### config.mk
export PLATFORM = asap7
export DESIGN_NAME = issue_sequencer
export DESIGN_NICKNAME = d
export VERILOG_FILES = /design/src/rtl/issue_seq_pkg.sv /design/src/rtl/issue_bound_calc.sv /design/src/rtl/issue_sequencer.sv
export SDC_FILE = /design/constraint.sdc
export NUM_CORES = 1
export LEC_CHECK = 0
export BUFFER_PORTS_ARGS = -buffer_cell BUFx2_ASAP7_75t_R
export CAP_MARGIN = 0
export CELL_PAD_IN_SITES_DETAIL_PLACEMENT = 1
export CELL_PAD_IN_SITES_GLOBAL_PLACEMENT = 2
export CORE_UTILIZATION = 41
export CORNER = BC
export CTS_BUF_LIST = BUFx4_ASAP7_75t_R BUFx8_ASAP7_75t_R BUFx16f_ASAP7_75t_R
export CTS_CLUSTER_DIAMETER = 25
export DETAILED_ROUTE_END_ITERATION = 8
export PLACE_DENSITY_LB_ADDON = 0.1
export REMOVE_ABC_BUFFERS = 1
export SYNTH_ARGS = -nofsm -noshare
export SYNTH_HDL_FRONTEND = slang
export SYNTH_SLANG_ARGS = --single-unit
### constraint.sdc
# times in ps, capacitances in fF
create_clock -name clk -period 630 [get_ports clk]
set_input_delay 0 -clock clk [delete_from_list [all_inputs] [get_ports clk]]
set_output_delay 0 -clock clk [all_outputs]
set_load 0.5 [all_outputs]
### src/rtl/issue_seq_pkg.sv
// Shared types and helpers for the issue sequencer and its bound walker.
package issue_seq_pkg;

  localparam int unsigned DIM_W = 8;

  typedef enum logic [2:0] {
    StIdle,
    StSize,
    StStep,
    StBound,
    StWaitPe,
    StLaunch,
    StRun,
    StWb
  } state_e;

  function automatic logic [9:0] min_u10(input logic [9:0] a, input logic [9:0] b);
    return (a < b) ? a : b;
  endfunction

endpackage

### src/rtl/issue_bound_calc.sv
// Coordinate walker: sizes one allocation, walks its end point into range, then registers
// the issue bounds and pulses done.
module issue_bound_calc
  import issue_seq_pkg::*;
#(
  parameter int unsigned ALLOC_SIZE = 64,
  parameter int unsigned DIM_W      = 8
) (
  input  logic             clk,
  input  logic             rst,
  input  logic             start,
  input  logic [8:0]       xs,
  input  logic [8:0]       ys,
  input  logic [8:0]       w,
  input  logic [15:0]      remaining,
  input  logic [3:0]       k,
  output logic             done,
  output logic [7:0]       n,
  output logic [9:0]       xe,
  output logic [8:0]       ye,
  output logic [DIM_W-1:0] x_min,
  output logic [DIM_W-1:0] x_max,
  output logic [DIM_W-1:0] x_start,
  output logic [DIM_W-1:0] x_end,
  output logic [DIM_W-1:0] y_min,
  output logic [DIM_W-1:0] y_max
);

  localparam logic [15:0] AllocSize = 16'(ALLOC_SIZE);

  state_e           phase_q, phase_d;
  logic             done_q, done_d;
  logic [7:0]       n_q, n_d;
  logic [9:0]       xe_q, xe_d;
  logic [8:0]       ye_q, ye_d;
  logic [DIM_W-1:0] x_max_q, x_max_d, x_start_q, x_start_d, x_end_q, x_end_d;
  logic [DIM_W-1:0] y_min_q, y_min_d, y_max_q, y_max_d;
  logic [15:0]      n16;
  logic [9:0]       w10, w_m1, k_m1, x_end_c, y_max_c;

  always_comb begin
    phase_d   = phase_q;
    done_d    = 1'b0;
    n_d       = n_q;
    xe_d      = xe_q;
    ye_d      = ye_q;
    x_max_d   = x_max_q;
    x_start_d = x_start_q;
    x_end_d   = x_end_q;
    y_min_d   = y_min_q;
    y_max_d   = y_max_q;
    n16       = (remaining < AllocSize) ? remaining : AllocSize;
    w10       = {1'b0, w};
    w_m1      = w10 - 10'd1;
    k_m1      = {6'd0, k} - 10'd1;
    // Kernel halo extends the last row/column; clamp to the padded plane edge.
    x_end_c   = min_u10(xe_q + k_m1, w_m1);
    y_max_c   = min_u10({1'b0, ye_q} + k_m1, w_m1);
    unique case (phase_q)
      StIdle: if (start) phase_d = StSize;
      StSize: begin
        n_d     = n16[7:0];
        xe_d    = {1'b0, xs} + {2'b0, n16[7:0]} - 10'd1;
        ye_d    = ys;
        phase_d = StStep;
      end
      StStep: begin
        if (xe_q >= w10) begin
          xe_d = xe_q - w10;
          ye_d = ye_q + 9'd1;
        end else begin
          phase_d = StBound;
        end
      end
      StBound: begin
        x_start_d = xs[DIM_W-1:0];
        y_min_d   = ys[DIM_W-1:0];
        x_end_d   = x_end_c[DIM_W-1:0];
        y_max_d   = y_max_c[DIM_W-1:0];
        x_max_d   = ({1'b0, ys} == y_max_c) ? x_end_c[DIM_W-1:0] : w_m1[DIM_W-1:0];
        done_d    = 1'b1;
        phase_d   = StIdle;
      end
      default: phase_d = StIdle;
    endcase
  end

  always_ff @(posedge clk or posedge rst) begin
    if (rst) begin
      phase_q   <= StIdle;
      done_q    <= 1'b0;
      n_q       <= '0;
      xe_q      <= '0;
      ye_q      <= '0;
      x_max_q   <= '0;
      x_start_q <= '0;
      x_end_q   <= '0;
      y_min_q   <= '0;
      y_max_q   <= '0;
    end else begin
      phase_q   <= phase_d;
      done_q    <= done_d;
      n_q       <= n_d;
      xe_q      <= xe_d;
      ye_q      <= ye_d;
      x_max_q   <= x_max_d;
      x_start_q <= x_start_d;
      x_end_q   <= x_end_d;
      y_min_q   <= y_min_d;
      y_max_q   <= y_max_d;
    end
  end

  assign done    = done_q;
  assign n       = n_q;
  assign xe      = xe_q;
  assign ye      = ye_q;
  assign x_min   = '0;
  assign x_max   = x_max_q;
  assign x_start = x_start_q;
  assign x_end   = x_end_q;
  assign y_min   = y_min_q;
  assign y_max   = y_max_q;

endmodule

### src/rtl/issue_sequencer.sv
// Allocation scheduler for the issue-broadcast unit.
// Optional ISSUE_SEQ_PERF_EN adds a saturating stall_cycles counter (WAITPE + WB cycles).
module issue_sequencer
  import issue_seq_pkg::*;
#(
  parameter int unsigned ALLOC_SIZE = 64,
  parameter int unsigned DIM_W      = 8
) (
  input  logic             clk,
  input  logic             rst,
  input  logic             start,
  input  logic [7:0]       image_dim,
  input  logic [1:0]       image_padding,
  input  logic [3:0]       kernel_dim,
  input  logic [8:0]       z_max,
  input  logic             pe_ready,
  input  logic             wb_done,
  output logic             iss_rst,
  output logic [DIM_W-1:0] iss_x_min,
  output logic [DIM_W-1:0] iss_x_max,
  output logic [DIM_W-1:0] iss_x_start,
  output logic [DIM_W-1:0] iss_x_end,
  output logic [DIM_W-1:0] iss_y_min,
  output logic [DIM_W-1:0] iss_y_max,
  output logic [8:0]       iss_z_max,
  input  logic             iss_done,
  output logic             alloc_valid,
  output logic [7:0]       alloc_index,
  output logic             busy,
`ifdef ISSUE_SEQ_PERF_EN
  output logic [31:0]      stall_cycles,
`endif
  output logic             layer_done
);

  state_e      state_q, state_d;
  logic [8:0]  w_q, w_d, xs_q, xs_d, ys_q, ys_d, z_q, z_d;
  logic [15:0] rem_q, rem_d;
  logic [3:0]  k_q, k_d;
  logic [7:0]  idx_q, idx_d;
  logic        iss_rst_q, iss_rst_d, alloc_valid_q, alloc_valid_d;
  logic        busy_q, busy_d, layer_done_q, layer_done_d, first_q, first_d;
  logic        calc_start, calc_done;
  logic [7:0]  calc_n;
  logic [9:0]  calc_xe, xs_next;
  logic [8:0]  calc_ye, w_new;
  logic [15:0] w16, l_new, rem_next;

  issue_bound_calc #(
    .ALLOC_SIZE(ALLOC_SIZE),
    .DIM_W     (DIM_W)
  ) u_calc (
    .clk      (clk),
    .rst      (rst),
    .start    (calc_start),
    .xs       (xs_q),
    .ys       (ys_q),
    .w        (w_q),
    .remaining(rem_q),
    .k        (k_q),
    .done     (calc_done),
    .n        (calc_n),
    .xe       (calc_xe),
    .ye       (calc_ye),
    .x_min    (iss_x_min),
    .x_max    (iss_x_max),
    .x_start  (iss_x_start),
    .x_end    (iss_x_end),
    .y_min    (iss_y_min),
    .y_max    (iss_y_max)
  );

  always_comb begin
    state_d       = state_q;
    w_d           = w_q;
    rem_d         = rem_q;
    xs_d          = xs_q;
    ys_d          = ys_q;
    k_d           = k_q;
    z_d           = z_q;
    idx_d         = idx_q;
    iss_rst_d     = iss_rst_q;
    alloc_valid_d = alloc_valid_q;
    busy_d        = busy_q;
    layer_done_d  = 1'b0;
    first_d       = first_q;
    calc_start    = 1'b0;
    w_new         = {1'b0, image_dim} + {6'd0, image_padding, 1'b0};
    w16           = {7'd0, w_new};
    l_new         = (image_dim == 8'd0) ? 16'd0 : w16 * w16;
    rem_next      = rem_q - {8'd0, calc_n};
    xs_next       = calc_xe + 10'd1;
    unique case (state_q)
      StIdle: begin
        iss_rst_d = 1'b1;
        busy_d    = 1'b0;
        if (start) begin
          w_d   = w_new;
          rem_d = l_new;
          xs_d  = '0;
          ys_d  = '0;
          k_d   = kernel_dim;
          z_d   = z_max;
          idx_d = '0;
          if (l_new == 16'd0) begin
            layer_done_d = 1'b1;
          end else begin
            busy_d  = 1'b1;
            state_d = StSize;
          end
        end
      end
      StSize: begin
        calc_start = 1'b1;
        state_d    = StStep;
      end
      StStep: if (calc_done) state_d = StWaitPe;
      StWaitPe: begin
        if (pe_ready) begin
          alloc_valid_d = 1'b1;
          state_d       = StLaunch;
        end
      end
      StLaunch: begin
        iss_rst_d = 1'b0;
        first_d   = 1'b1;
        state_d   = StRun;
      end
      StRun: begin
        // The issue unit's done is stale for one cycle after release.
        first_d = 1'b0;
        if (!first_q && iss_done) begin
          iss_rst_d = 1'b1;
          state_d   = StWb;
        end
      end
      StWb: begin
        if (wb_done) begin
          alloc_valid_d = 1'b0;
          rem_d         = rem_next;
          if (rem_next == 16'd0) begin
            layer_done_d = 1'b1;
            busy_d       = 1'b0;
            state_d      = StIdle;
          end else begin
            if (xs_next == {1'b0, w_q}) begin
              xs_d = '0;
              ys_d = calc_ye + 9'd1;
            end else begin
              xs_d = xs_next[8:0];
              ys_d = calc_ye;
            end
            idx_d   = idx_q + 8'd1;
            state_d = StSize;
          end
        end
      end
      default: state_d = StIdle;
    endcase
  end

  always_ff @(posedge clk or posedge rst) begin
    if (rst) begin
      state_q       <= StIdle;
      w_q           <= '0;
      rem_q         <= '0;
      xs_q          <= '0;
      ys_q          <= '0;
      k_q           <= '0;
      z_q           <= '0;
      idx_q         <= '0;
      iss_rst_q     <= 1'b1;
      alloc_valid_q <= 1'b0;
      busy_q        <= 1'b0;
      layer_done_q  <= 1'b0;
      first_q       <= 1'b0;
    end else begin
      state_q       <= state_d;
      w_q           <= w_d;
      rem_q         <= rem_d;
      xs_q          <= xs_d;
      ys_q          <= ys_d;
      k_q           <= k_d;
      z_q           <= z_d;
      idx_q         <= idx_d;
      iss_rst_q     <= iss_rst_d;
      alloc_valid_q <= alloc_valid_d;
      busy_q        <= busy_d;
      layer_done_q  <= layer_done_d;
      first_q       <= first_d;
    end
  end

`ifdef ISSUE_SEQ_PERF_EN
  logic [31:0] stall_q, stall_d;

  always_comb begin
    stall_d = stall_q;
    if (state_q == StIdle && start) begin
      stall_d = '0;
    end else if ((state_q == StWaitPe || state_q == StWb) && stall_q != '1) begin
      stall_d = stall_q + 32'd1;
    end
  end

  always_ff @(posedge clk or posedge rst) begin
    if (rst) stall_q <= '0;
    else     stall_q <= stall_d;
  end

  assign stall_cycles = stall_q;
`endif

  assign iss_rst     = iss_rst_q;
  assign iss_z_max   = z_q;
  assign alloc_valid = alloc_valid_q;
  assign alloc_index = idx_q;
  assign busy        = busy_q;
  assign layer_done  = layer_done_q;

endmodule

Word level (Yosys, flattened, before mapping)
Cells that the tools add are included.
- add/sub/neg operators: 12
- multiply operators: 1
- magnitude comparators: 4
- eq/ne operators: 22
- muxes and demuxes: 54
- reductions and logical operators: 21
- operators by type and width (kind ; number):
    9-bit 2-to-1 mux ; 8
    9-bit case mux with 2 select lines ; 3
    16-bit 2-to-1 mux ; 3
    8-bit 2-to-1 mux ; 6
    16-bit zero test ; 2
    16-bit case mux with 2 select lines ; 1
    3-bit 2-to-1 mux ; 8
    3-bit case mux with 7 select lines ; 1
    10-bit < comparator ; 2
    10-bit 2-to-1 mux ; 2
    10-bit case mux with 2 select lines ; 1
    2-bit inequality test, second input constant ; 9
    16-bit by 7-bit < comparator with 1-bit output, second input constant ; 1
    9-bit by 9-bit multiplier with 16-bit output ; 1
    8-bit case mux with 2 select lines ; 1
    16-bit by 8-bit subtractor with 16-bit output ; 1
    1-bit 2-to-1 mux ; 14
    3-bit equality test, second input constant ; 4
    10-bit by 1-bit adder with 10-bit output, second input constant ; 1
    10-bit adder ; 1
    9-bit by 10-bit adder with 10-bit output ; 1
    9-bit by 8-bit adder with 10-bit output ; 1
    10-bit by 9-bit equality test with 1-bit output ; 1
    9-bit by 10-bit equality test with 1-bit output ; 1
    24 further kinds ; 40
- flip-flop bits (word level): 143
- input port bits: 29
- output and inout port bits: 69
- logic and storage cells: 137

Logic depth before layout (Yosys ltp)
Gate-level depths: netlist of the first run.
- depth in word-level cells: 7
- gate-level depth with buffers: 25
- depth with buffers taken out: 21

Modules after synthesis
Synthesis of the first run repeated with hierarchy kept, for this count alone.
- cells, all modules: 1355
- area, all modules: 177.016 um2
- modules (own cells, without submodules) (module ; times used ; cells an instance ; area each (um2) ; sequential area each (um2)):
    issue_sequencer ; 1 ; 696 ; 91.183 ; 27.294
    issue_bound_calc ; 1 ; 659 ; 85.832 ; 26.157

Worst setup path after synthesis of the first run
Ideal clock, no wire load.
- path type: input-to-reg
- from: in image_padding[0]
- to: reg state_q[0]
- library setup time: 5.7 ps
- arrival time: 562.4 ps
- data required time: 624.3 ps
- setup slack: 61.9 ps
- stages: 25
- buffers on the path: 4
- path through: AND2x2 -> FAx1 -> BUFx2 -> INVx1 -> AND4x1 -> XOR2x2 -> BUFx3 -> AND2x2 -> AND3x1 -> BUFx2 -> INVx1 -> NAND2x1 -> FAx1 -> FAx1 -> INVx1 -> FAx1 -> BUFx2 -> OR2x2 -> AO221x1 -> AND5x1 -> MAJx2 -> MAJx2 -> XNOR2x2 -> OR3x1 -> AO32x1
- longest elaborated chain between the ends: 6
- RTL lines (element ; line ; RTL):
    start, declared ; issue_sequencer.sv:13 ; input logic [1:0] image_padding,
    8-bit by 3-bit adder with 9-bit output ; issue_sequencer.sv:88 ; w_new = {1'b0, image_dim} + {6'd0, image_padding, 1'b0};
    9-bit by 9-bit multiplier with 16-bit output ; issue_sequencer.sv:90 ; l_new = (image_dim == 8'd0) ? 16'd0 : w16 * w16;
    16-bit 2-to-1 mux ; issue_sequencer.sv:90 ;
    16-bit zero test ; issue_sequencer.sv:105 ; if (l_new == 16'd0) begin
    2-bit inequality test (no source line) ; n/a ;
    6-bit AND reduction (no source line) ; n/a ;
    end signal, assigned ; issue_sequencer.sv:164 ; state_q <= StIdle;
    end signal, assigned ; issue_sequencer.sv:178 ; state_q <= state_d;
    end, declared ; issue_sequencer.sv:36 ; state_e state_q, state_d;
Every way passes these cells.
A chain may end at the register's enable or synchronous reset.

Worst setup path in the final report of the first run
- from: reg k_q[0]
- to: reg u_calc.x_max_q[5] (netlist: u_calc.x_max[5])
- longest elaborated chain between the ends: 6
- elaborated cells on any way between the ends: 9
- classes of those cells: add/sub (3); order compare (2); eq/ne (1); mux (3)
- RTL lines (element ; line ; RTL):
    start, declared ; issue_sequencer.sv:39 ; logic [3:0] k_q, k_d;
    start signal, assigned ; issue_sequencer.sv:183 ; k_q <= k_d;
    4-bit by 1-bit subtractor with 5-bit output * ; issue_bound_calc.sv:55 ; k_m1 = {6'd0, k} - 10'd1;
    9-bit by 10-bit adder with 10-bit output ; issue_bound_calc.sv:58 ; y_max_c = min_u10({1'b0, ye_q} + k_m1, w_m1);
    10-bit < comparator ; issue_seq_pkg.sv:18 ; return (a < b) ? a : b;
    10-bit 2-to-1 mux ; issue_seq_pkg.sv:18 ;
    9-bit by 10-bit equality test with 1-bit output ; issue_bound_calc.sv:80 ; x_max_d = ({1'b0, ys} == y_max_c) ? x_end_c[DIM_W-1:0] : w_m1[DIM_W-1:0];
    8-bit 2-to-1 mux * ; issue_bound_calc.sv:80 ;
    end signal, assigned ; issue_bound_calc.sv:106 ; x_max_q <= x_max_d;
    end, declared ; issue_bound_calc.sv:36 ; logic [DIM_W-1:0] x_max_q, x_max_d, x_start_q, x_start_d, x_end_q, x_end_d;
Every way passes the cells marked *; elsewhere a longest branch is shown, timed or not.

==> summary.txt, run 1 <==
Detailed routing
  • DR WL/cell: 2.384 µm
  • M2 Routed Length: 1648 µm
  • Post-DRT Antenna Nets: 0
  • Residual DRC: 0
  • M4 Routed Length: 175 µm
  • Post-Route WL: 4244 µm
  • Vias/cell: 7.142
  • DR WL M3: 2302 µm
  • Detailed-router iteration count before antenna repair: 6
  • Vias after detailed routing: 12,710
  • Starting DRT DRC Count: 286

Clock network
  • Post-CTS sizing: 0
  • # Post-CTS Setup Buffers: 0
  • Clock buffer depth: 2
  • CTS root buf: BUFx4
  • Clock Latency Late Sink: 84 ps
  • H-tree depth: 4
  • Num Clock Sinks: 141
  • CTS Buf Count: 17
  • CTS tree: done
  • CTS clk-pin slew, worst paths: 11 ps
  • Hold_buf cts: 129

GRT
  • Largest net degree at the start of global routing: 101
  • Tot GR Track Use: 0.1037
  • Gr ovfl total: 0
  • First-pass GRT wire length: 6638 µm
  • Vias in the first global route: 12,290

Layout
  • Area Overhead vs Synth: 15.99%
  • Share of cells above drive strength 1: 0.3859
  • Most frequent cells in the layout: 219 x BUFx2, 169 x INVx1, 141 x DFFASRHQNx1, 141 x TIEHIx1, 93 x NAND2x1
  • Diode count: 0
  • Nets: 1,680
  • Commonest non-fill, non-tap cell in the layout: BUFx2

Critical path
  • Reg2reg setup slack: 45 ps
  • Worst reg2reg path startpoint: k_q[0]
  • Critical path destination: u_calc.x_max[5]
  • WS Path Type: reg -> reg
  • Reg-to-reg endpoint: u_calc.x_max[5]
  • Worst path cell trace: AND3x2 > XNOR2x2 > INVx1 > MAJx2 > FAx1 > FAx1 > OA222x2 > OA211x2 > AO211x2 > AO221x1 > NAND2x2 > AO21x1 > XOR2x2 > AND4x1 > AND4x1 > AOI221x1
  • WP data required: 696 ps
  • Crit-path slowest cell: DFFASRHQNx1
  • Crit path launch type: register
  • CP peak stage delay: 75 ps
  • Critical Path AT: 650 ps
  • Critical Path Source: k_q[0]
  • Cells on worst reg2reg path: 16
  • CP Max Fanout: 12
  • Crit end category: register

Synthesis
  • Post-synthesis cell count: 1,312
  • Ys async rst share: 1.000
  • Avg Cell Area, Syn: 0.1313 µm²
  • Main synth FF type: DFFASRHQNx1
  • Mapped cell area: 172.2 µm²
  • Seq/Total Area, Yosys: 0.3103
  • Synth unique cells: 47
  • Synthesized flop and latch total: 141
  • YS warnings: 1

Flow run
  • Max-cap violations: 0

STA
  • Final WS setup: 45.35 ps
  • Final hold vios: 0
  • Fmax: 1710 MHz
  • Setup TNS: 0 ps
  • Max-slew violations: 0
  • Slew HR: 0.2609
  • Crit path time final: 584.6 ps
  • Worst Tran Pin Value: 236.5 ps
  • RSZ-0062 raised after global routing: no
  • Skew final: 9.192 ps
  • Setup violations, final: 0
  • Final period utilization: 0.9280

Floorplanning
  • Vert. Die Dim: 22.50 µm
  • Die area: 506.0 µm²
  • CORE AREA: 414.4 µm²
  • Num rows: 75
  • Io pins: 98
  • Die W: 22.50 µm
  • Initial Util: 0.4156

Power and ir drop
  • Lkg Pwr: 115.5 nW
  • Worst IR Drop VDD: 5635 µV
  • Pwr dens: 16,550 nW/µm²

Place
  • HPWL after DPL: 3107 µm
  • Dpl ws: 26.84 ps
  • Placer congestion estimate: 0.5773
  • I/O Buffers: 89

Worst hold path
  • Worst hold stages: 6
  • HP Class: in -> reg

Run status
  • Status: finished clean
[area by class of cell]
| type | count | area [µm²] |
|---|---|---|
| clock buffers | 23 | 6.138 |
| clock inverters | 9 | 0.7290 |
| fillers | 2872 | 214.7 |
| inverters | 173 | 7.684 |
| multi-input cells | 907 | 104.1 |
| flip-flops and latches | 141 | 53.45 |
| well taps | 150 | 4.374 |
| tie cells | 149 | 6.517 |
| repair buffers | 228 | 16.81 |
[synthesized netlist by cell type, drive strengths merged (6+ instances only)]
| master | count | share of area |
|---|---|---|
| AND4 | 24 | 0.014 |
| DFFASRHQN | 141 | 0.31 |
| AOI21 | 19 | 0.013 |
| AO22 | 7 | 0.0053 |
| AO21 | 88 | 0.045 |
| NAND2 | 96 | 0.050 |
| BUF | 89 | 0.040 |
| OR2 | 43 | 0.022 |
| AO221 | 15 | 0.013 |
| MAJ | 27 | 0.021 |
| OR3 | 54 | 0.027 |
| AOI22 | 6 | 0.0051 |
| OR4 | 13 | 0.0077 |
| AOI221 | 12 | 0.014 |
| OA22 | 6 | 0.0051 |
| AO32 | 6 | 0.0041 |
| INV | 173 | 0.044 |
| XOR2 | 25 | 0.023 |
| FA | 34 | 0.040 |
| OAI22 | 6 | 0.0051 |
| AND3 | 64 | 0.033 |
| AND2 | 52 | 0.026 |
| AND5 | 7 | 0.0068 |
| OA211 | 20 | 0.014 |
| OA21 | 84 | 0.050 |
| XNOR2 | 89 | 0.083 |
| NOR2 | 44 | 0.022 |
| OAI21 | 40 | 0.027 |
| AOI211 | 7 | 0.0071 |
[registers in the layout, summed over array words and instances, names as in the netlist, 7 cells and up]
signal          flops
u_calc.ye           9
ys_q                9
u_calc.n            7
w_q                 9
u_calc.y_max        8
alloc_index         8
u_calc.y_min        8
rem_q              16
xs_q                9
u_calc.xe          10
iss_z_max           9
u_calc.x_end        8
u_calc.x_max        8
u_calc.x_start      8
[through the flow]
stage / total power [mW] / instances / area, µm² / utilization / hold slack (ps)
global route: 3.443 / 1780 / 199.8 / 0.4820 / 0.5589
finish: 3.306 / 1780 / 199.8 / 0.4820 / 2.683
global placement: 2.805 / 1618 / 183.4 / 0.4426 / 16.62
floorplan: 2.485 / 1370 / 171.7 / - / 4.884
CTS: 3.326 / 1779 / 199.7 / 0.4819 / 0.2354
detailed placement: 2.814 / 1618 / 183.4 / 0.4426 / 16.85
[report_power, final]
| group | switching, mW | internal [mW] | leakage [nW] | total [mW] |
|---|---|---|---|---|
| Sequential | 0.205 | 0.537 | 16.2 | 0.742 |
| Clock | 0.162 | 0.293 | 6.58 | 0.455 |
| Combinational | 1.02 | 1.09 | 92.7 | 2.11 |
| Total | 1.39 | 1.92 | 115 | 3.31 |
[logic make-up (layout without fill, tap and decap cells)]
group,after synthesis,count (layout),synth area share
buffers and inverters,262,433,0.08491
flip-flops,141,141,0.3103
AND/OR/NAND/NOR,403,403,0.2143
adder cells (fa/ha/maj),61,61,0.06087
XOR/XNOR,114,114,0.1062
AO/OA/AOI/OAI,329,329,0.2229
other,2,149,0.0005079
[worst min path at each step]
stage,endpoint,from,slack (ps)
detailed placement,k_q[3],kernel_dim[3],17
CTS,iss_z_max[5],z_max[5],0.2
global route,w_q[1],image_dim[1],0.6
finish,w_q[8],image_dim[7],3
floorplan,k_q[2],kernel_dim[2],5
global placement,k_q[3],kernel_dim[3],17
[worst max-delay path: cells and delay by family (launching register included)]
family                     cells  cell delay (ps)
xor gates and xnor gates       2               52
and+or+nand+nor                4              142
DFF                            1               75
buffers and inverters          1               14
AOI/OAI and AO/OA              6              160
adders and majority gates      3              114
[metal layers]
layer / share of wire / vias up / track usage
M1: - / 4791 / -
M6: 0 / 0 / 0
M3: 0.54 / 430 / 0.2313
M2: 0.39 / 7386 / 0.2269
M7: 0 / - / 0
M4: 0.041 / 106 / 0.01700
M5: 0.028 / 0 / 0.02600
Power figures use the tool's default switching activity.
==> run 2, diff against run 1 <==
--- a/config.mk
+++ b/config.mk
@@ -20,2 +20,3 @@
 export SYNTH_HDL_FRONTEND = slang
 export SYNTH_SLANG_ARGS = --single-unit
+export TNS_END_PERCENT = 100
==> constraint.sdc (replaced) <==
# times in ps, capacitances in fF
create_clock -name clk -period 630 [get_ports clk]
set_input_delay 31.5 -clock clk [delete_from_list [all_inputs] [get_ports clk]]
set_output_delay 31.5 -clock clk [all_outputs]
set_load 5 [all_outputs]
==> run 2 against run 1 <==
Net effect:
- power rose by 2.6%
- first-iteration DRC count fell by 23%
- die area did not move
- clock-buffer cell count did not move
- via count fell by 1.2%
- critical path type is now in -> reg
- clock power fell by 2%
- critical path depth rose by 5
- maximum frequency rose by 0.23%
- final area fell by 2.6%
- combinational power rose by 5%
- core utilization fell by 1.3 points
- setup slack improved by 1.4 ps
==> summary.txt, run 2 (same netlist as run 1, synthesis figures left out) <==
Run status
  • Status: finished clean (unchanged)

Floorplanning
  • Vert. Die Dim: 22.50 µm (unchanged)
  • CORE AREA: 414.4 µm² (unchanged)
  • Io pins: 98 (unchanged)
  • Die W: 22.50 µm (unchanged)
  • Num rows: 75 (unchanged)
  • Initial Util: 0.4156 (unchanged)
  • Die area: 506.0 µm² (unchanged)

STA
  • RSZ-0062 raised after global routing: no (unchanged)
  • Max-slew violations: 0 (unchanged)
  • Final hold vios: 0 (unchanged)
  • Final WS setup: 46.70 ps (was 45.35 ps)
  • Skew final: 8.321 ps (was 9.192 ps)
  • Hold slack: 6.222 ps (was 2.683 ps)
  • Setup violations, final: 0 (unchanged)
  • Fmax: 1714 MHz (was 1710 MHz)
  • Crit path time final: 583.3 ps (was 584.6 ps)
  • Worst Tran Pin Value: 228.3 ps (was 236.5 ps)
  • Final period utilization: 0.9259 (was 0.9280)
  • Slew HR: 0.2867 (was 0.2609)

Critical path
  • Worst reg2reg path startpoint: k_q[0] (unchanged)
  • CP peak stage delay: 101 ps (was 75 ps)
  • WP buf/inv: 3 (was 1)
  • CP Max Fanout: 9 (was 12)
  • WP data required: 685 ps (was 696 ps)
  • Critical Path AT: 638 ps (was 650 ps)
  • WS Path Type: in -> reg (was reg -> reg)
  • Crit-path slowest cell: FAx1 (was DFFASRHQNx1)
  • Critical Path Source: image_dim[1] (was k_q[0])
  • Most frequent CP cell: FAx1
  • Crit path launch type: input pin (was register)
  • Worst path cell trace: BUFx2 > AND2x2 > FAx1 > INVx1 > AND4x1 > AND2x2 > XNOR2x2 > AO222x2 > NAND2x1 > FAx1 > FAx1 > INVx1 > FAx1 > OR3x1 > OA211x2 > AND3x1 > OA211x2 > AOI211x1 > NOR3x1 > OA211x2 > OAI22x1 (was AND3x2 > XNOR2x2 > INVx1 > MAJx2 > FAx1 > FAx1 > OA222x2 > OA211x2 > AO211x2 > AO221x1 > NAND2x2 > AO21x1 > XOR2x2 > AND4x1 > AND4x1 > AOI221x1)
  • Crit end category: register (unchanged)
  • Crit path max-delay family: adder cells (was compound AO/OA/AOI/OAI gates)

Clock network
  • CTS root buf: BUFx4 (unchanged)
  • Post-CTS sizing: 0 (unchanged)
  • Clock buffer depth: 2 (unchanged)
  • CTS Buf Count: 17 (unchanged)
  • CTS tree: done (unchanged)
  • Clock Latency Late Sink: 83 ps (was 84 ps)
  • H-tree depth: 4 (unchanged)
  • CTS clk-pin slew, worst paths: 11 ps (about the same)
  • Num Clock Sinks: 141 (unchanged)

Detailed routing
  • DR WL/cell: 2.445 µm (was 2.384 µm)
  • Starting DRT DRC Count: 219 (was 286)
  • Post-DRT Antenna Nets: 0 (unchanged)
  • Residual DRC: 0 (unchanged)
  • Detailed-router iteration count before antenna repair: 4 (was 6)
  • Post-Route WL: 4181 µm (was 4244 µm)
  • Vias/cell: 7.345 (was 7.142)
  • Vias after detailed routing: 12,560 (was 12,710)

Layout
  • Diode count: 0 (unchanged)
  • Post-route design area: 194.5 µm² (was 199.8 µm²)
  • Non-Filler Instances: 1,710 (was 1,780)
  • Nets: 1,610 (was 1,680)
  • Share of cells above drive strength 1: 0.3583 (was 0.3859)
  • Area Overhead vs Synth: 12.94% (was 15.99%)
  • Largest Register: rem_q (unchanged)
  • Commonest non-fill, non-tap cell in the layout: INVx1 (was BUFx2)
  • Max reg flops: 16 (unchanged)
  • Most frequent cells in the layout: 169 x INVx1, 146 x BUFx2, 141 x DFFASRHQNx1, 141 x TIEHIx1, 93 x NAND2x1 (was 219 x BUFx2, 169 x INVx1, 141 x DFFASRHQNx1, 141 x TIEHIx1, 93 x NAND2x1)

Place
  • I/O Buffers: 89 (unchanged)
  • Dpl ws: -22.21 ps (was 26.84 ps)
  • Inst Count DP: 1,621 (was 1,618)
  • Dpl cell area: 183.6 µm² (was 183.4 µm²)
  • HPWL after DPL: 3118 µm (was 3107 µm)
  • Placer congestion estimate: 0.5752 (was 0.5773)

Worst hold path
  • Hold path startpoint: image_dim[0] (was image_dim[7])
  • HP Class: in -> reg (unchanged)

GRT
  • Largest net degree at the start of global routing: 65 (was 101)
  • Gr ovfl total: 0 (unchanged)
  • Tot GR Track Use: 0.1015 (was 0.1037)
  • First-pass GRT wire length: 6493 µm (was 6638 µm)
  • Vias in the first global route: 12,120 (was 12,290)

Flow run
  • Max-cap violations: 0 (unchanged)

Power and ir drop
  • Tot Pwr: 3.393 mW (was 3.306 mW)
  • Lkg Pwr: 112.2 nW (was 115.5 nW)
  • Worst IR Drop VDD: 4783 µV (was 5635 µV)
  • Pwr dens: 17,440 nW/µm² (was 16,550 nW/µm²)
## run 2: changes by cell type in the layout (fill, tap and decap cells not counted), sizes merged
| cell | previous run | this run |
|---|---|---|
| BUF | 251 | 181 |
## run 2: what timing repair did
action | 4_1_cts | 5_1_grt
endpoints found under the setup margin | 0 | 0
hold buffers | 56 | 1
setup buffers | 0 | 0
endpoints found under the hold margin | 88 | 1
## run 2: report_power, final
group | leakage (nW) | switching [mW] | internal, mW
registers | 16.2 | 0.203 | 0.536
logic | 89.6 | 1.14 | 1.07
clock network | 6.44 | 0.162 | 0.286
## run 2: per-layer routing
layer / track usage / wire length, µm / part of all wire
M7: 0 / 0 / 0
M6: 0 / 0 / 0
M5: 0.02640 / 114 / 0.027
M4: 0.01501 / 172 / 0.041
M3: 0.2291 / 2282 / 0.55
M2: 0.2192 / 1611 / 0.39
## run 2: worst paths after layout
kind                                    to  slack [ps]  cells after the start
max                              rem_q[15]          47                     21
min                                 w_q[0]           6                      4
max reg2reg                u_calc.x_max[5]          64                     18
min reg2reg                u_calc.x_end[3]          40                      1
max in group asynchronous     u_calc.ye[3]         510                      6
min in group asynchronous           w_q[5]          10                      5
## run 2: layout make-up
type | count | area [µm²]
Fill cell | 2768 | 219.9
Sequential cell | 141 | 53.45
Inverter | 173 | 7.684
Clock buffer | 23 | 5.992
Tap cell | 150 | 4.374
Clock inverter | 9 | 0.7436
Tie cell | 149 | 6.517
Multi-Input combinational cell | 907 | 104.1
Timing Repair Buffer | 158 | 11.69
## run 2: worst reg2reg max path: cells and delay by family, from the launching register on
family	cells	stage delay [ps]
compound gates	5	135
xor+xnor	2	64
fa+ha+maj	5	125
buf+inv	2	29
flops	1	74
simple gates	4	123
## run 2: per-stage QoR
step | utilization | setup TNS [ps]
after floorplan | - | -173.3
after global placement | 0.4431 | -33.43
after detailed placement | 0.4431 | -103.7
after CTS | 0.4692 | 0
after global routing | 0.4694 | 0
final | 0.4694 | 0
==> run 3, diff against run 2 <==
SYNTH_HIERARCHICAL = 1   (was not set)
SYNTH_MINIMUM_KEEP_SIZE = 0   (was not set)
==> run 3 against run 2 <==
Net effect:
- clock-buffer cell count shrank 6
- sequential power about the same
- maximum frequency up 2.0%
- hold slack better by 1.8 ps
- largest power group unchanged
==> summary.txt, run 3 <==
Detailed routing
  • Post-DRT Antenna Nets: 0 (unchanged)
  • Post-Route WL: 4375 µm (was 4181 µm)
  • Detailed-router iteration count before antenna repair: 4 (unchanged)
  • DR WL/cell: 2.484 µm (was 2.445 µm)
  • Residual DRC: 0 (unchanged)
  • Vias after detailed routing: 12,950 (was 12,560)
  • Starting DRT DRC Count: 235 (was 219)
  • Vias/cell: 7.353 (was 7.345)

STA
  • Fmax: 1748 MHz (was 1714 MHz)
  • Worst Tran Pin Value: 269.9 ps (was 228.3 ps)
  • Slew HR: 0.1567 (was 0.2867)
  • Final period utilization: 0.9078 (was 0.9259)
  • Max-slew violations: 0 (unchanged)
  • Skew final: 12.55 ps (was 8.321 ps)
  • Setup TNS: 0 ps (unchanged)
  • Crit path time final: 571.9 ps (was 583.3 ps)
  • RSZ-0062 raised after global routing: no (unchanged)
  • Final hold vios: 0 (unchanged)
  • Setup violations, final: 0 (unchanged)

Layout
  • Most frequent cells in the layout: 211 x INVx1, 150 x BUFx2, 141 x DFFASRHQNx1, 141 x TIEHIx1, 101 x AO21x1 (was 169 x INVx1, 146 x BUFx2, 141 x DFFASRHQNx1, 141 x TIEHIx1, 93 x NAND2x1)
  • Max reg flops: 16 (unchanged)
  • Filler Cells Inserted: 2,866 (was 2,768)
  • Diode count: 0 (unchanged)
  • Commonest non-fill, non-tap cell in the layout: INVx1 (unchanged)
  • Largest Register: rem_q (unchanged)
  • Nets: 1,662 (was 1,610)
  • Post-route design area: 200.0 µm² (was 194.5 µm²)
  • Fin util: 0.4700 (was 0.4694)
  • Area Overhead vs Synth: 12.98% (was 12.94%)
  • Share of cells above drive strength 1: 0.3611 (was 0.3583)

Clock network
  • CTS tree: done (unchanged)
  • Num Clock Sinks: 141 (unchanged)
  • H-tree depth: 4 (unchanged)
  • Clock Latency Late Sink: 88 ps (was 83 ps)
  • CTS root buf: BUFx4 (unchanged)
  • CTS Buf Count: 17 (unchanged)
  • CTS clk-pin slew, worst paths: 12 ps (was 11 ps)
  • Post-CTS sizing: 0 (unchanged)
  • Clock buffer depth: 2 (unchanged)

Worst hold path
  • Endpoint of the worst hold path: iss_rst (was w_q[0])
  • Hold path startpoint: iss_done (was image_dim[0])
  • HP Class: in -> reg (unchanged)
  • Worst hold stages: 6 (was 4)

Power and ir drop
  • Worst IR Drop VDD: 5527 µV (was 4783 µV)
  • Pwr dens: 19,110 nW/µm² (was 17,440 nW/µm²)
  • Lkg Pwr: 112.0 nW (was 112.2 nW)

GRT
  • Largest net degree at the start of global routing: 70 (was 65)
  • Vias in the first global route: 12,180 (was 12,120)
  • Tot GR Track Use: 0.1043 (was 0.1015)
  • First-pass GRT wire length: 6667 µm (was 6493 µm)
  • Gr ovfl total: 0 (unchanged)

Synthesis
  • Synth unique cells: 56 (was 47)
  • Top cells by count, synth: 213 x INVx1, 141 x DFFASRHQNx1, 101 x AO21x1 (was 170 x INVx1, 141 x DFFASRHQNx1, 93 x NAND2x1)
  • Synth top area share: 0.3020 (was 0.3103)
  • Largest cells by area after synthesis: DFFASRHQNx1 30%, XNOR2x2 6.6%, INVx1 5.3% (was DFFASRHQNx1 31%, XNOR2x2 8.2%, OA21x2 5.0%)
  • Synthesized flop and latch total: 141 (unchanged)
  • Mapped cell area: 177.0 µm² (was 172.2 µm²)
  • YS warnings: 33 (was 1)
  • Main synth FF type: DFFASRHQNx1 (unchanged)
  • Count leader, synth: INVx1 (unchanged)
  • Ys async rst share: 1.000 (unchanged)
  • Avg Cell Area, Syn: 0.1306 µm² (was 0.1313 µm²)
  • Cell taking the most area after synthesis: DFFASRHQNx1 (unchanged)
  • Post-synthesis cell count: 1,355 (was 1,312)
  • Seq/Total Area, Yosys: 0.3020 (was 0.3103)

Critical path
  • CP peak stage delay: 88 ps (was 101 ps)
  • WS Path Type: in -> reg (unchanged)
  • Reg-to-reg endpoint: u_calc/x_max[3] (was u_calc.x_max[5])
  • CP Max Fanout: 8 (was 9)
  • Cells on worst reg2reg path: 22 (was 18)
  • Crit-path slowest cell: FAx1 (unchanged)
  • Worst reg2reg path startpoint: k_q[0] (unchanged)
  • Critical Path AT: 635 ps (was 638 ps)
  • Reg2reg setup slack: 98 ps (was 64 ps)
  • Crit path launch type: input pin (unchanged)
  • Crit end category: register (unchanged)
  • WP data required: 693 ps (was 685 ps)

Place
  • Placer congestion estimate: 0.5636 (was 0.5752)
  • HPWL after DPL: 3331 µm (was 3118 µm)
  • I/O Buffers: 89 (unchanged)
  • Dpl cell area: 188.7 µm² (was 183.6 µm²)

Run status
  • Status: finished clean (unchanged)

Floorplanning
  • Num rows: 76 (was 75)
  • Die area: 518.8 µm² (was 506.0 µm²)
  • Initial Util: 0.4160 (was 0.4156)
  • Die W: 22.78 µm (was 22.50 µm)
  • CORE AREA: 425.5 µm² (was 414.4 µm²)
  • Io pins: 98 (unchanged)
  • Vert. Die Dim: 22.78 µm (was 22.50 µm)

Flow run
  • Max-cap violations: 0 (unchanged)
-- run 3: changes by cell type after synthesis, moves of 10 or more --
cell and change:
NAND2x1 -36, AOI22x1 +13, AO21x1 +13, OAI22x1 +12, INVx1 +43, XNOR2x2 -15
AO32x1 +10, OR2x2 -10, AND3x1 -20, AND2x2 +16
-- run 3: cells by family (layout without fill, tap and decap cells) --
family / after synthesis / after routing / synth area share
AO/OA/AOI/OAI: 379 / 379 / 0.2517
XOR/XNOR: 110 / 110 / 0.1002
adder cells (fa/ha/maj): 66 / 66 / 0.06416
buffers and inverters: 301 / 408 / 0.09093
flip-flops: 141 / 141 / 0.3020
other: 3 / 150 / 0.0007413
AND/OR/NAND/NOR: 355 / 355 / 0.1903
-- run 3: per-stage QoR --
stage | hold slack [ps] | setup WS, ps | total power [mW] | cells
6_report | 8.006 | 58.06 | 3.822 | 1761
5_1_grt | 0.8647 | 45.84 | 3.972 | 1761
4_1_cts | 1.341 | 61.77 | 3.841 | 1758
3_5_place_dp | 38.76 | 4.260 | 3.371 | 1668
3_3_place_gp | 38.31 | 15.24 | 3.358 | 1668
2_1_floorplan | 37.25 | -3.975 | 3.005 | 1416
-- run 3: repair_timing --
item	4_1_cts	5_1_grt
setup buffers	0	0
hold endpoints to repair	74	3
hold buffers	58	3
endpoints found under the setup margin	0	0
-- run 3: metal layers --
layer / GRT usage / routed length, µm
M2: 0.2241 / 1698
M3: 0.2329 / 2374
M4: 0.02635 / 218
M5: 0.02061 / 83
M6: 0 / 0
M7: 0 / 0
-- run 3: critical path, delay by kind of cell --
kind                     cells  cell delay, ps
AO/OA/AOI/OAI                7             150
XOR/XNOR                     1              34
adder cells (fa/ha/maj)      4             163
AND/OR/NAND/NOR              6             150
buffers and inverters        7             101
-- run 3: final cells by class --
type,instances,area (µm²),share of cell area
timing repair buffer,161,11.90,0.05949
tap,152,4.432,0.02216
tie,150,6.561,0.03281
clock buffer,17,5.234,0.02617
clock inverter,15,1.575,0.007873
multi-input combinational,910,107.3,0.5367
sequential,141,53.45,0.2673
inverter,215,9.506,0.04753
-- run 3: worst max path at each step --
stage                 endpoint  slack [ps]  cells past startpoint              from
global route        state_q[0]          46                     25  image_padding[0]
finish              state_q[0]          58                     25  image_padding[0]
detailed placement  state_q[0]           4                     23      image_dim[1]
floorplan           state_q[0]          -4                     19  image_padding[0]
CTS                 state_q[0]          62                     25  image_padding[0]
global placement    state_q[0]          15                     23      image_dim[1]
-- run 3: report_power, final --
group / internal [mW] / switching [mW]
sequential: 0.582 / 0.160
clock: 0.267 / 0.179
combinational: 1.25 / 1.38
total: 2.10 / 1.72
